[src/rtl/sync_fifo.sv]
// -----------------------------------------------------------------------------
// sync_fifo -- single-clock first-in/first-out buffer with registered read data
//
// Parameters
//   FIFO_WIDTH  data word width in bits (default 16)
//   FIFO_DEPTH  number of storage entries, legal range 4..256 (default 8)
//
// Ports
//   clk          sole clock, all state updates on its rising edge
//   rst_n        asynchronous active-low reset
//   wr_en        write request, sampled at rising clk
//   rd_en        read request, sampled at rising clk
//   data_in      write data, sampled together with wr_en
//   data_out     registered read data (one cycle after an accepted read)
//   wr_ack       registered: the previous cycle's write was accepted
//   overflow     registered: the previous cycle's write was rejected (full)
//   underflow    registered: the previous cycle's read was rejected (empty)
//   full, empty, almostfull, almostempty
//                combinational occupancy flags decoded from the count
//
// Handshake: there is no back-pressure on the request lines. A write is
// accepted in a cycle where wr_en=1 and full=0; a read is accepted in a cycle
// where rd_en=1 and empty=0. Requests outside those conditions are dropped
// and reported one cycle later on overflow/underflow. wr_ack and data_out
// report the outcome of accepted requests one cycle later.
//
// Build option
//   SYNC_FIFO_STICKY_ERR_EN  when defined, overflow and underflow latch at 1
//                            once set and clear only on reset; when undefined
//                            they are single-cycle pulses.
// -----------------------------------------------------------------------------
module sync_fifo #(
    parameter int FIFO_WIDTH = 16,
    parameter int FIFO_DEPTH = 8
) (
    input  logic                  clk,
    input  logic                  rst_n,
    input  logic                  wr_en,
    input  logic                  rd_en,
    input  logic [FIFO_WIDTH-1:0] data_in,
    output logic [FIFO_WIDTH-1:0] data_out,
    output logic                  wr_ack,
    output logic                  overflow,
    output logic                  underflow,
    output logic                  full,
    output logic                  empty,
    output logic                  almostfull,
    output logic                  almostempty
);

    localparam int PTR_W = $clog2(FIFO_DEPTH);
    localparam int CNT_W = PTR_W + 1;

    localparam logic [PTR_W-1:0] PTR_LAST   = PTR_W'(FIFO_DEPTH - 1);
    localparam logic [CNT_W-1:0] CNT_FULL   = CNT_W'(FIFO_DEPTH);
    localparam logic [CNT_W-1:0] CNT_AFULL  = CNT_W'(FIFO_DEPTH - 1);
    localparam logic [CNT_W-1:0] CNT_ONE    = CNT_W'(1);
    localparam logic [CNT_W-1:0] CNT_ZERO   = '0;

    logic [FIFO_WIDTH-1:0] mem [FIFO_DEPTH];
    logic [PTR_W-1:0]      wr_ptr;
    logic [PTR_W-1:0]      rd_ptr;
    logic [CNT_W-1:0]      count;

    logic do_wr;
    logic do_rd;

    // Occupancy flags come straight from the count so they reflect the
    // current state in the same cycle.
    assign full        = (count == CNT_FULL);
    assign empty       = (count == CNT_ZERO);
    assign almostfull  = (count == CNT_AFULL);
    assign almostempty = (count == CNT_ONE);

    // Gating with full/empty means a simultaneous request on an empty FIFO
    // only writes, and on a full FIFO only reads.
    assign do_wr = wr_en && !full;
    assign do_rd = rd_en && !empty;

    // Storage is not reset: stale entries are unreachable once the pointers
    // and count are cleared.
    always_ff @(posedge clk) begin
        if (do_wr) begin
            mem[wr_ptr] <= data_in;
        end
    end

    always_ff @(posedge clk or negedge rst_n) begin
        if (!rst_n) begin
            wr_ptr <= '0;
            rd_ptr <= '0;
            count  <= '0;
        end else begin
            if (do_wr) begin
                // Explicit wrap so non-power-of-two depths work.
                wr_ptr <= (wr_ptr == PTR_LAST) ? '0 : wr_ptr + 1'b1;
            end
            if (do_rd) begin
                rd_ptr <= (rd_ptr == PTR_LAST) ? '0 : rd_ptr + 1'b1;
            end
            case ({do_wr, do_rd})
                2'b10:   count <= count + 1'b1;
                2'b01:   count <= count - 1'b1;
                default: count <= count;
            endcase
        end
    end

    always_ff @(posedge clk or negedge rst_n) begin
        if (!rst_n) begin
            data_out  <= '0;
            wr_ack    <= 1'b0;
            overflow  <= 1'b0;
            underflow <= 1'b0;
        end else begin
            if (do_rd) begin
                data_out <= mem[rd_ptr];
            end
            wr_ack <= do_wr;
`ifdef SYNC_FIFO_STICKY_ERR_EN
            overflow  <= overflow  || (wr_en && full);
            underflow <= underflow || (rd_en && empty);
`else
            overflow  <= wr_en && full;
            underflow <= rd_en && empty;
`endif
        end
    end

endmodule

[config.mk]
export PLATFORM = asap7
export DESIGN_NAME = sync_fifo
export DESIGN_NICKNAME = d
export VERILOG_FILES = /design/src/rtl/sync_fifo.sv
export SDC_FILE = /design/constraint.sdc
export NUM_CORES = 1
export LEC_CHECK = 0
export BUFFER_PORTS_ARGS = -buffer_cell BUFx2_ASAP7_75t_R
export CORE_MARGIN = 1.2
export CORE_UTILIZATION = 45
export CORNER = TC
export DETAILED_ROUTE_END_ITERATION = 8
export PLACE_DENSITY = 0.63
export SLEW_MARGIN = 20
export SYNTH_ARGS = -nofsm -noshare
export SYNTH_HDL_FRONTEND = slang
export SYNTH_SLANG_ARGS = --single-unit
[constraint.sdc]
# times in ps, capacitances in fF
create_clock -name clk -period 310 [get_ports clk]
set_input_delay 46.5 -clock clk [delete_from_list [all_inputs] [get_ports clk]]
set_output_delay 46.5 -clock clk [all_outputs]
set_load 1 [all_outputs]
==> summary.txt, run 1 <==
Status
  • Outcome: complete, no violations

STA
  • Tmin final: 296 ps
  • RSZ-0062 raised after global routing: no
  • Final setup violation count: 0
  • Slack of the critical path: 14.3 ps
  • Slew HR: 36.5%
  • Period utilization: 95.4%
  • Worst Clk Skew: 7.40 ps
  • Hold slack: 4.01 ps
  • FMAX: 3380 MHz
  • Slew at the pin closest to its max-slew limit: 203 ps
  • Final Max Tran Viols: 0
  • Setup TNS: 0 ps
  • Final Hold Viols: 0

Place
  • DP Worst Slack: 34.5 ps
  • Port buffer count: 42
  • RePlAce Congestion: 0.549
  • Placed cell count: 1,037
  • Placed wire-length estimate: 1570 microns

Synth
  • Top post-synthesis cells by count: INVx1, DFFHQNx1, AO21x1
  • Synth Register Bits: 157
  • Synth Instances: 889
  • Commonest register cell after synthesis: DFFHQNx1
  • Syn_area_per_cell: 0.128 sq um
  • Cell variety after synth: 32
  • Synth area leaders: DFFHQNx1, DFFASRHQNx1, AO21x1
  • Ys async rst share: 18.5%
  • Synth warn: 1
  • Post-synth top area share: 32.8%
  • Post-Syn Area: 114 sq um
  • Leading cell type by number of instances after synthesis: INVx1
  • Cell taking the most area after synthesis: DFFHQNx1
  • Seq/Total Area, Yosys: 42.5%

Floorplan
  • Initial core utilization: 45.9%
  • # IOs: 43
  • Die width: 18.3 microns
  • Area of the die: 335 sq um
  • Die height: 18.3 microns
  • Core area: 248 sq um
  • Standard-cell row count: 58

Finish
  • Area of the multi-input gates: 51.5 sq um
  • Nets@finish: 967
  • Layout area overhead: 10.1%
  • Filler cells: 1,281
  • N_diodes: 0
  • Reg area: 48.3 sq um
  • Share of cells above drive strength 1: 26.6%
  • Non-filler cells, final: 1,076

Critical path
  • Startpoint Class: register
  • WP data required: 264 ps
  • Reg2reg setup slack: 25 ps
  • Crit path max fanout: 6
  • Slowest stage delay, CP: 63 ps
  • Critical path's slowest cell: DFFASRHQNx1
  • Crit path capture type: output port
  • Worst Path Arrival: 249 ps
  • Crit path cell chain: BUFx3 > AND4x1 > BUFx2
  • Critical path type: reg2out

Global route
  • GRT Max-Usage Layer: M2
  • Vias in the first global route: 7,041
  • First-pass GRT wire length: 3840 microns
  • Total track usage: 8.96%
  • GRT M3 Usage: 17.0%
  • Pin count of the biggest net entering global routing: 131
  • Grt ovf: 0
  • GR M2 Demand/Resource: 22.8%
  • M4 Resource Use GR: 2.18%

Run
  • Max cap viols: 0

CTS
  • Clock transition at path regs: 19 ps
  • CTS buffer count: 17
  • Max H-tree Level: 4
  • Worst-Skew Late Latency: 87 ps
  • Clock sinks: 157
  • Clk root buf: BUFx4
  • TritonCTS clock tree: done
  • Clock Tree Buf Depth: 2

Route
  • Vias/cell: 7.47
  • Wirelength per Cell: 2.31 microns
  • Iteration-0 DRC Markers: 166
  • # DRC: 0
  • WL final: 2490 microns
  • Via Count: 8,035
  • Pre-Repair DR Iteration Count: 4
  • Post-route ant nets: 0

Power
  • Worst ir drop on vdd: 9730 uV
  • Static Leak: 0.0996 uW
  • Pwr dens: 28,000 mW/mm^2

Hold path
  • Worst Hold Class: in2async
[per-stage QoR]
step | cell area [sq um] | power (uW) | utilization (%)
CTS | 125 | 3500 | 50.5
finish | 125 | 3500 | 50.5
detailed placement | 118 | 2870 | 47.7
global route | 125 | 3620 | 50.5
global placement | 118 | 2860 | 47.7
floorplan | 115 | 2660 | -
[power breakdown]
part	internal, uW	switching, uW	leakage, uW
Clock	399	247	0.00943
Sequential	1130	171	0.0344
Combinational	749	807	0.0558
[cell families (layout without fill, tap and decap cells)]
family,count (synthesis),in the layout,share of synthesized area (%)
and+or+nand+nor,248,248,21.3
AOI/OAI and AO/OA,247,247,22.9
xor gates and xnor gates,8,8,1.17
other,1,29,0.0385
DFF,157,157,42.5
buffers and inverters,228,271,12.1
[final timing paths]
check | start | end | cells after the start
max | count[1]$_DFFE_PN0P_ | empty | 3
max reg2reg | rd_ptr[0]$_DFFE_PN0P_ | data_out[9]$_DFFE_PN0P_ | 5
max in group asynchronous | rst_n | data_out[3]$_DFFE_PN0P_ | 4
min | rst_n | data_out[4]$_DFFE_PN0P_ | 3
min reg2reg | mem[5][14]$_DFFE_PP_ | mem[5][14]$_DFFE_PP_ | 1
min in group clk | rd_en | underflow$_DFF_PN0_ | 3
[layout make-up]
cell class                      instances  share of cell area (%)
Clock buffer                           24                    4.51
Sequential cell                       157                    38.6
Multi-Input combinational cell        503                    41.2
Inverter                              155                    5.43
Timing Repair Buffer                   84                    5.83
Clock inverter                          8                   0.711
Tie cell                               29                    1.01
Tap cell                              116                    2.70
[layout by cell type, fill, tap and decap left out, types with 7 or more instances in the layout]
cell type	count
AO21x1	124
BUFx6f	11
OA211x2	33
DFFASRHQNx1	29
BUFx2	48
INVx1	154
TIEHIx1	29
NOR2x1	35
OA21x2	67
NAND2x1	53
DFFHQNx1	128
OR4x1	68
OA31x2	16
AND2x2	8
BUFx10	18
BUFx3	25
OR3x1	7
AND4x1	65
[critical path, delay by kind of cell, from the launching register on]
family	cells	cell delay, ps
buffers and inverters	2	54
flip-flops	1	63
AND/OR/NAND/NOR	1	46
[state kept, by name, indices dropped and copies added (netlist names)]
signal	flops
wr_ack	1
overflow	1
wr_ptr	3
count	4
mem	128
underflow	1
rd_ptr	3
data_out	16
[per-layer routing]
layer  wire (microns)  part of all wire, %
M6                  0                    0
M3               1160                   47
M4                211                  8.5
M2               1070                   43
M7                  0                    0
M5                 43                  1.7
[timing repair]
action,4_1_cts,5_1_grt
gates resized for setup,0,0
hold endpoints to repair,31,0
setup buffers,0,1
setup endpoints to repair,0,2
hold buffers,6,0
(Power assumes the default switching activity.)
==> inputs of run 2 (changes only) <==
--- a/config.mk
+++ b/config.mk
@@ -11,6 +11,7 @@
 export CORNER = TC
 export DETAILED_ROUTE_END_ITERATION = 8
 export PLACE_DENSITY = 0.63
+export SETUP_SLACK_MARGIN = 20.0
 export SLEW_MARGIN = 20
 export SYNTH_ARGS = -nofsm -noshare
 export SYNTH_HDL_FRONTEND = slang
==> run 2 against run 1 <==
Effect of this change:
- first-iteration DRC count up 13%
- critical endpoint is now almostfull
- wire length grew 1.0%
- cell count up 1.0%
- critical path type unchanged
- highest routed layer is now M6
==> summary.txt, run 2 (synthesis gave the netlist of run 1 again) <==
Finish
  • Nets@finish: 978 (was 967)
  • N_diodes: 0 (unchanged)
  • Reg area: 48.3 sq um (unchanged)
  • Biggest register: mem (unchanged)
  • Layout area overhead: 11.1% (was 10.1%)
  • Share of cells above drive strength 1: 27.6% (was 26.6%)
  • Max reg flops: 128 (unchanged)
  • Area of the multi-input gates: 51.6 sq um (was 51.5 sq um)
  • Filler cells: 1,279 (was 1,281)
  • Commonest non-fill, non-tap cells in the layout: INVx1, DFFHQNx1, AO21x1 (unchanged)
  • Commonest non-fill, non-tap cell in the layout: INVx1 (unchanged)
  • Final instance area: 126 sq um (was 125 sq um)
  • Biggest regs: mem (128), data_out (16), count (4) (unchanged)

Critical path
  • Crit path max fanout: 5 (was 6)
  • Startpoint Class: register (unchanged)
  • WP data required: 264 ps (about the same)
  • Crit path capture type: output port (unchanged)
  • Critical path's slowest cell: DFFASRHQNx1 (unchanged)
  • Cells on worst reg2reg path: 7 (was 5)
  • WP buf/inv: 3 (was 2)
  • Top Family by Delay on Critical Path: flip-flops (unchanged)
  • Worst path most repeated cell: BUFx3
  • Critical path type: reg2out (unchanged)
  • Worst Path Arrival: 240 ps (was 249 ps)
  • Worst path depth: 4 (was 3)
  • Crit path cell chain: BUFx3 > OR4x1 > INVx1 > BUFx3 (was BUFx3 > AND4x1 > BUFx2)
  • Slowest stage delay, CP: 63 ps (about the same)

CTS
  • Clock transition at path regs: 18 ps (was 19 ps)
  • Clock sinks: 157 (unchanged)
  • Clock Tree Buf Depth: 2 (unchanged)
  • CTS buffer count: 17 (unchanged)
  • Worst-Skew Late Latency: 87 ps (about the same)
  • Clk root buf: BUFx4 (unchanged)
  • TritonCTS clock tree: done (unchanged)
  • Max H-tree Level: 4 (unchanged)

STA
  • Final Hold Viols: 0 (unchanged)
  • Slew at the pin closest to its max-slew limit: 198 ps (was 203 ps)
  • Setup TNS: 0 ps (unchanged)
  • Hold slack: 4.04 ps (was 4.01 ps)
  • FMAX: 3490 MHz (was 3380 MHz)
  • RSZ-0062 raised after global routing: yes (was no)
  • Final setup violation count: 0 (unchanged)
  • Period utilization: 92.4% (was 95.4%)
  • Tmin final: 286 ps (was 296 ps)
  • Worst Clk Skew: 7.33 ps (was 7.40 ps)
  • Slew HR: 38.3% (was 36.5%)
  • Final Max Tran Viols: 0 (unchanged)

Floorplan
  • Initial core utilization: 45.9% (unchanged)
  • Standard-cell row count: 58 (unchanged)
  • Die height: 18.3 microns (unchanged)
  • Area of the die: 335 sq um (unchanged)
  • # IOs: 43 (unchanged)
  • Core area: 248 sq um (unchanged)
  • Die width: 18.3 microns (unchanged)

Place
  • Placed wire-length estimate: 1570 microns (unchanged)
  • Post-DP Area: 118 sq um (unchanged)
  • RePlAce Congestion: 0.549 (unchanged)
  • Port buffer count: 42 (unchanged)

Global route
  • Pin count of the biggest net entering global routing: 131 (unchanged)
  • Grt ovf: 0 (unchanged)
  • First-pass GRT wire length: 3860 microns (was 3840 microns)
  • Vias in the first global route: 7,081 (was 7,041)
  • Total track usage: 9.00% (was 8.96%)

Route
  • # DRC: 0 (unchanged)
  • Vias/cell: 7.50 (was 7.47)
  • Pre-Repair DR Iteration Count: 4 (unchanged)
  • Post-route ant nets: 0 (unchanged)
  • Via Count: 8,150 (was 8,035)
  • WL final: 2510 microns (was 2490 microns)
  • Iteration-0 DRC Markers: 187 (was 166)
  • Wirelength per Cell: 2.31 microns (about the same)

Run
  • Max cap viols: 0 (unchanged)

Power
  • Worst ir drop on vdd: 9790 uV (was 9730 uV)
  • Static Leak: 0.101 uW (was 0.0996 uW)
  • Pwr dens: 28,000 mW/mm^2 (about the same)

Status
  • Outcome: complete, no violations (unchanged)

Hold path
  • Worst Hold Class: in2async (unchanged)
-- run 2: layout make-up --
type	count	area share [%]
repair buffers	95	6.65
inverters	155	5.39
clock buffers	24	4.47
multi-input cells	503	40.8
clock inverters	8	0.704
flip-flops and latches	157	38.3
well taps	116	2.68
tie cells	29	1.00
-- run 2: per-stage QoR --
step           total power (uW)  std cells  utilization [%]  setup slack (ps)
4_1_cts                    3520       1080             50.6              21.0
3_3_place_gp               2860       1037             47.7              35.6
5_1_grt                    3650       1087             51.0              12.5
6_report                   3530       1087             51.0              23.6
2_1_floorplan              2660        917                -              48.3
3_5_place_dp               2870       1037             47.7              34.5
-- run 2: worst reg2reg max path, delay by kind of cell (launching register included) --
kind | cells | stage delay, ps
buffers and inverters | 3 | 100
flip-flops | 1 | 63
AND/OR/NAND/NOR | 2 | 62
AO/OA/AOI/OAI | 2 | 46
-- run 2: final timing paths --
check / from / endpoint / slack, ps
max: count[0]$_DFFE_PN0P_ / almostfull / 24
min: rst_n / data_out[4]$_DFFE_PN0P_ / 4
max reg2reg: count[1]$_DFFE_PN0P_ / mem[2][13]$_DFFE_PP_ / 25
min reg2reg: mem[5][14]$_DFFE_PP_ / mem[5][14]$_DFFE_PP_ / 53
max in group asynchronous: rst_n / data_out[3]$_DFFE_PN0P_ / 228
min in group clk: data_in[5] / mem[6][5]$_DFFE_PP_ / 5
-- run 2: layer usage --
| layer | up-vias | wire, microns | global-route usage [%] |
|---|---|---|---|
| M2 | 4518 | 1080 | 22.8 |
| M3 | 455 | 1180 | 17.2 |
| M7 | - | 0 | 0 |
| M4 | 41 | 217 | 2.18 |
| M5 | 3 | 42 | 1.81 |
| M6 | 0 | 1 | 0 |
| M1 | 3133 | - | - |
-- run 2: report_power, final --
group / internal (uW) / total (uW) / switching [uW] / leakage [uW]
logic: 773 / 1590 / 816 / 0.0576
clock network: 399 / 646 / 247 / 0.00943
registers: 1130 / 1300 / 171 / 0.0344
total: 2300 / 3530 / 1230 / 0.101
-- run 2: timing repair --
| item | in CTS | in global routing |
|---|---|---|
| setup endpoints to repair | 3 | 97 |
| pin swaps | 0 | 3 |
| hold buffers | 6 | 0 |
| resized for setup | 1 | 7 |
| cloned | 0 | 0 |
| setup buffers | 5 | 7 |
| endpoints found under the hold margin | 31 | 0 |
==> inputs of run 3 (changes only) <==
--- a/config.mk
+++ b/config.mk
@@ -10,8 +10,10 @@
 export CORE_UTILIZATION = 45
 export CORNER = TC
 export DETAILED_ROUTE_END_ITERATION = 8
-export PLACE_DENSITY = 0.63
+export PLACE_DENSITY = 0.68
+export RECOVER_POWER = 25
 export SETUP_SLACK_MARGIN = 20.0
+export SKIP_LAST_GASP = 1
 export SLEW_MARGIN = 20
 export SYNTH_ARGS = -nofsm -noshare
 export SYNTH_HDL_FRONTEND = slang
==> run 3 against run 2 <==
Effect of this change:
- cell count about the same
- first-iteration DRC count up 9.1%
- clock skew down 1.4 ps
- global-route usage about the same
- clock-buffer cell count down 1
- clock power down 11%
- register-to-register slack better by 5 ps
- critical path type unchanged
- highest routed layer is now M5
==> summary.txt, run 3 (synthesis gave the netlist of run 1 again) <==
STA
  • Final Hold Viols: 0 (unchanged)
  • Final Max Tran Viols: 0 (unchanged)
  • FMAX: 3420 MHz (was 3490 MHz)
  • Slew at the pin closest to its max-slew limit: 225 ps (was 198 ps)
  • Setup TNS: 0 ps (unchanged)
  • Tmin final: 292 ps (was 286 ps)
  • Worst Clk Skew: 5.97 ps (was 7.33 ps)
  • RSZ-0062 raised after global routing: yes (unchanged)
  • Slew HR: 29.7% (was 38.3%)
  • Final setup violation count: 0 (unchanged)
  • Period utilization: 94.3% (was 92.4%)

Global route
  • Grt ovf: 0 (unchanged)
  • Pin count of the biggest net entering global routing: 131 (unchanged)
  • Vias in the first global route: 7,149 (was 7,081)
  • Total track usage: 8.97% (was 9.00%)
  • First-pass GRT wire length: 3850 microns (was 3860 microns)

Route
  • Pre-Repair DR Iteration Count: 4 (unchanged)
  • Post-route ant nets: 0 (unchanged)
  • Vias/cell: 7.43 (was 7.50)
  • Wirelength per Cell: 2.33 microns (was 2.31 microns)
  • M4 wire len: 220 microns (was 217 microns)
  • Via Count: 8,086 (was 8,150)
  • M2 wire length: 1030 microns (was 1080 microns)
  • Iteration-0 DRC Markers: 204 (was 187)
  • M3 WL: 1240 microns (was 1180 microns)
  • # DRC: 0 (unchanged)
  • WL final: 2530 microns (was 2510 microns)

Floorplan
  • Core area: 248 sq um (unchanged)
  • Initial core utilization: 45.9% (unchanged)
  • Standard-cell row count: 58 (unchanged)
  • Die width: 18.3 microns (unchanged)
  • # IOs: 43 (unchanged)
  • Die height: 18.3 microns (unchanged)
  • Area of the die: 335 sq um (unchanged)

Finish
  • Nets@finish: 979 (was 978)
  • Filler cells: 1,285 (was 1,279)
  • Max reg flops: 128 (unchanged)
  • Reg area: 48.3 sq um (unchanged)
  • Layout area overhead: 10.3% (was 11.1%)
  • Share of cells above drive strength 1: 27.6% (about the same)
  • Biggest regs: mem (128), data_out (16), count (4) (unchanged)
  • Final core occ: 50.6% (was 51.0%)
  • Biggest register: mem (unchanged)
  • N_diodes: 0 (unchanged)
  • Commonest non-fill, non-tap cell in the layout: INVx1 (unchanged)
  • Final instance area: 125 sq um (was 126 sq um)
  • Area of the multi-input gates: 51.6 sq um (about the same)
  • Commonest non-fill, non-tap cells in the layout: INVx1, DFFHQNx1, AO21x1 (unchanged)

Place
  • Port buffer count: 42 (unchanged)
  • RePlAce Congestion: 0.542 (was 0.549)
  • Post-DP Area: 118 sq um (about the same)
  • Placed wire-length estimate: 1540 microns (was 1570 microns)

CTS
  • TritonCTS clock tree: done (unchanged)
  • Clock sinks: 157 (unchanged)
  • Clock transition at path regs: 17 ps (was 18 ps)
  • Clock Tree Buf Depth: 2 (unchanged)
  • Worst-Skew Late Latency: 86 ps (was 87 ps)
  • Clk root buf: BUFx4 (unchanged)
  • CTS buffer count: 17 (unchanged)
  • Max H-tree Level: 4 (unchanged)

Critical path
  • Startpoint Class: register (unchanged)
  • Crit path capture type: output port (unchanged)
  • WP data required: 264 ps (about the same)
  • Worst Path Arrival: 246 ps (was 240 ps)
  • Critical path type: reg2out (unchanged)
  • Crit path max fanout: 5 (unchanged)

Power
  • Static Leak: 0.0996 uW (was 0.101 uW)
  • Pwr dens: 27,600 mW/mm^2 (was 28,000 mW/mm^2)
  • Worst ir drop on vdd: 11,000 uV (was 9790 uV)

Hold path
  • Worst Hold Class: in2async (unchanged)

Run
  • Max cap viols: 0 (unchanged)

Status
  • Outcome: complete, no violations (unchanged)
run 3: cell types whose count changed in the layout (fill, tap and decap cells not counted), sizes merged:
cell	delta
INV	+1
run 3: worst paths after layout:
kind,cells after the start,from,endpoint,slack (ps)
max,4,count[0]$_DFFE_PN0P_,almostempty,18
min,3,rst_n,data_out[0]$_DFFE_PN0P_,4
max reg2reg,6,count[3]$_DFFE_PN0P_,count[2]$_DFFE_PN0P_,29
min reg2reg,1,mem[5][14]$_DFFE_PP_,mem[5][14]$_DFFE_PP_,53
max in group asynchronous,4,rst_n,data_out[2]$_DFFE_PN0P_,227
min in group clk,3,data_in[7],mem[6][7]$_DFFE_PP_,5
run 3: report_power, final:
group | leakage [uW] | total (uW) | switching (uW) | internal (uW)
Combinational | 0.0573 | 1590 | 819 | 774
Sequential | 0.0344 | 1300 | 169 | 1130
Clock | 0.00794 | 572 | 247 | 325
run 3: final cells by class:
type,count,share of cell area [%]
inverters,155,5.42
clock buffers,23,3.71
well taps,116,2.70
repair buffers,96,6.65
clock inverters,9,0.837
tie cells,29,1.01
flip-flops and latches,157,38.5
multi-input cells,503,41.1
run 3: worst max-delay path, cell delays in order (launching register included):
cell and delay (ps):
DFFASRHQNx1 64, BUFx2 31, INVx1 17, AND3x1 27
BUFx2 20
run 3: what timing repair did:
item,CTS,global route
pin swaps,2,2
hold endpoints to repair,31,0
endpoints found under the setup margin,4,8
gates resized for setup,2,1
setup buffers,10,2
hold buffers,6,0
run 3: routing by layer:
layer / up-vias / share of wire, % / global-route usage, %
M1: 3134 / - / -
M2: 4460 / 41 / 21.6
M3: 434 / 49 / 18.1
M4: 58 / 8.7 / 1.85
M5: 0 / 1.9 / 2.07
M6: 0 / 0 / 0
M7: - / 0 / 0
run 3: per-stage QoR:
| stage | hold WS [ps] | std cells | power (uW) | setup slack (ps) |
|---|---|---|---|---|
| final | 3.79 | 1088 | 3460 | 17.7 |
| after global placement | 52.4 | 1038 | 2850 | 31.4 |
| after floorplan | 25.3 | 917 | 2660 | 48.3 |
| after detailed placement | 52.8 | 1038 | 2870 | 28.1 |
| after global routing | 3.07 | 1088 | 3570 | 8.42 |
| after CTS | 2.23 | 1086 | 3460 | 19.5 |
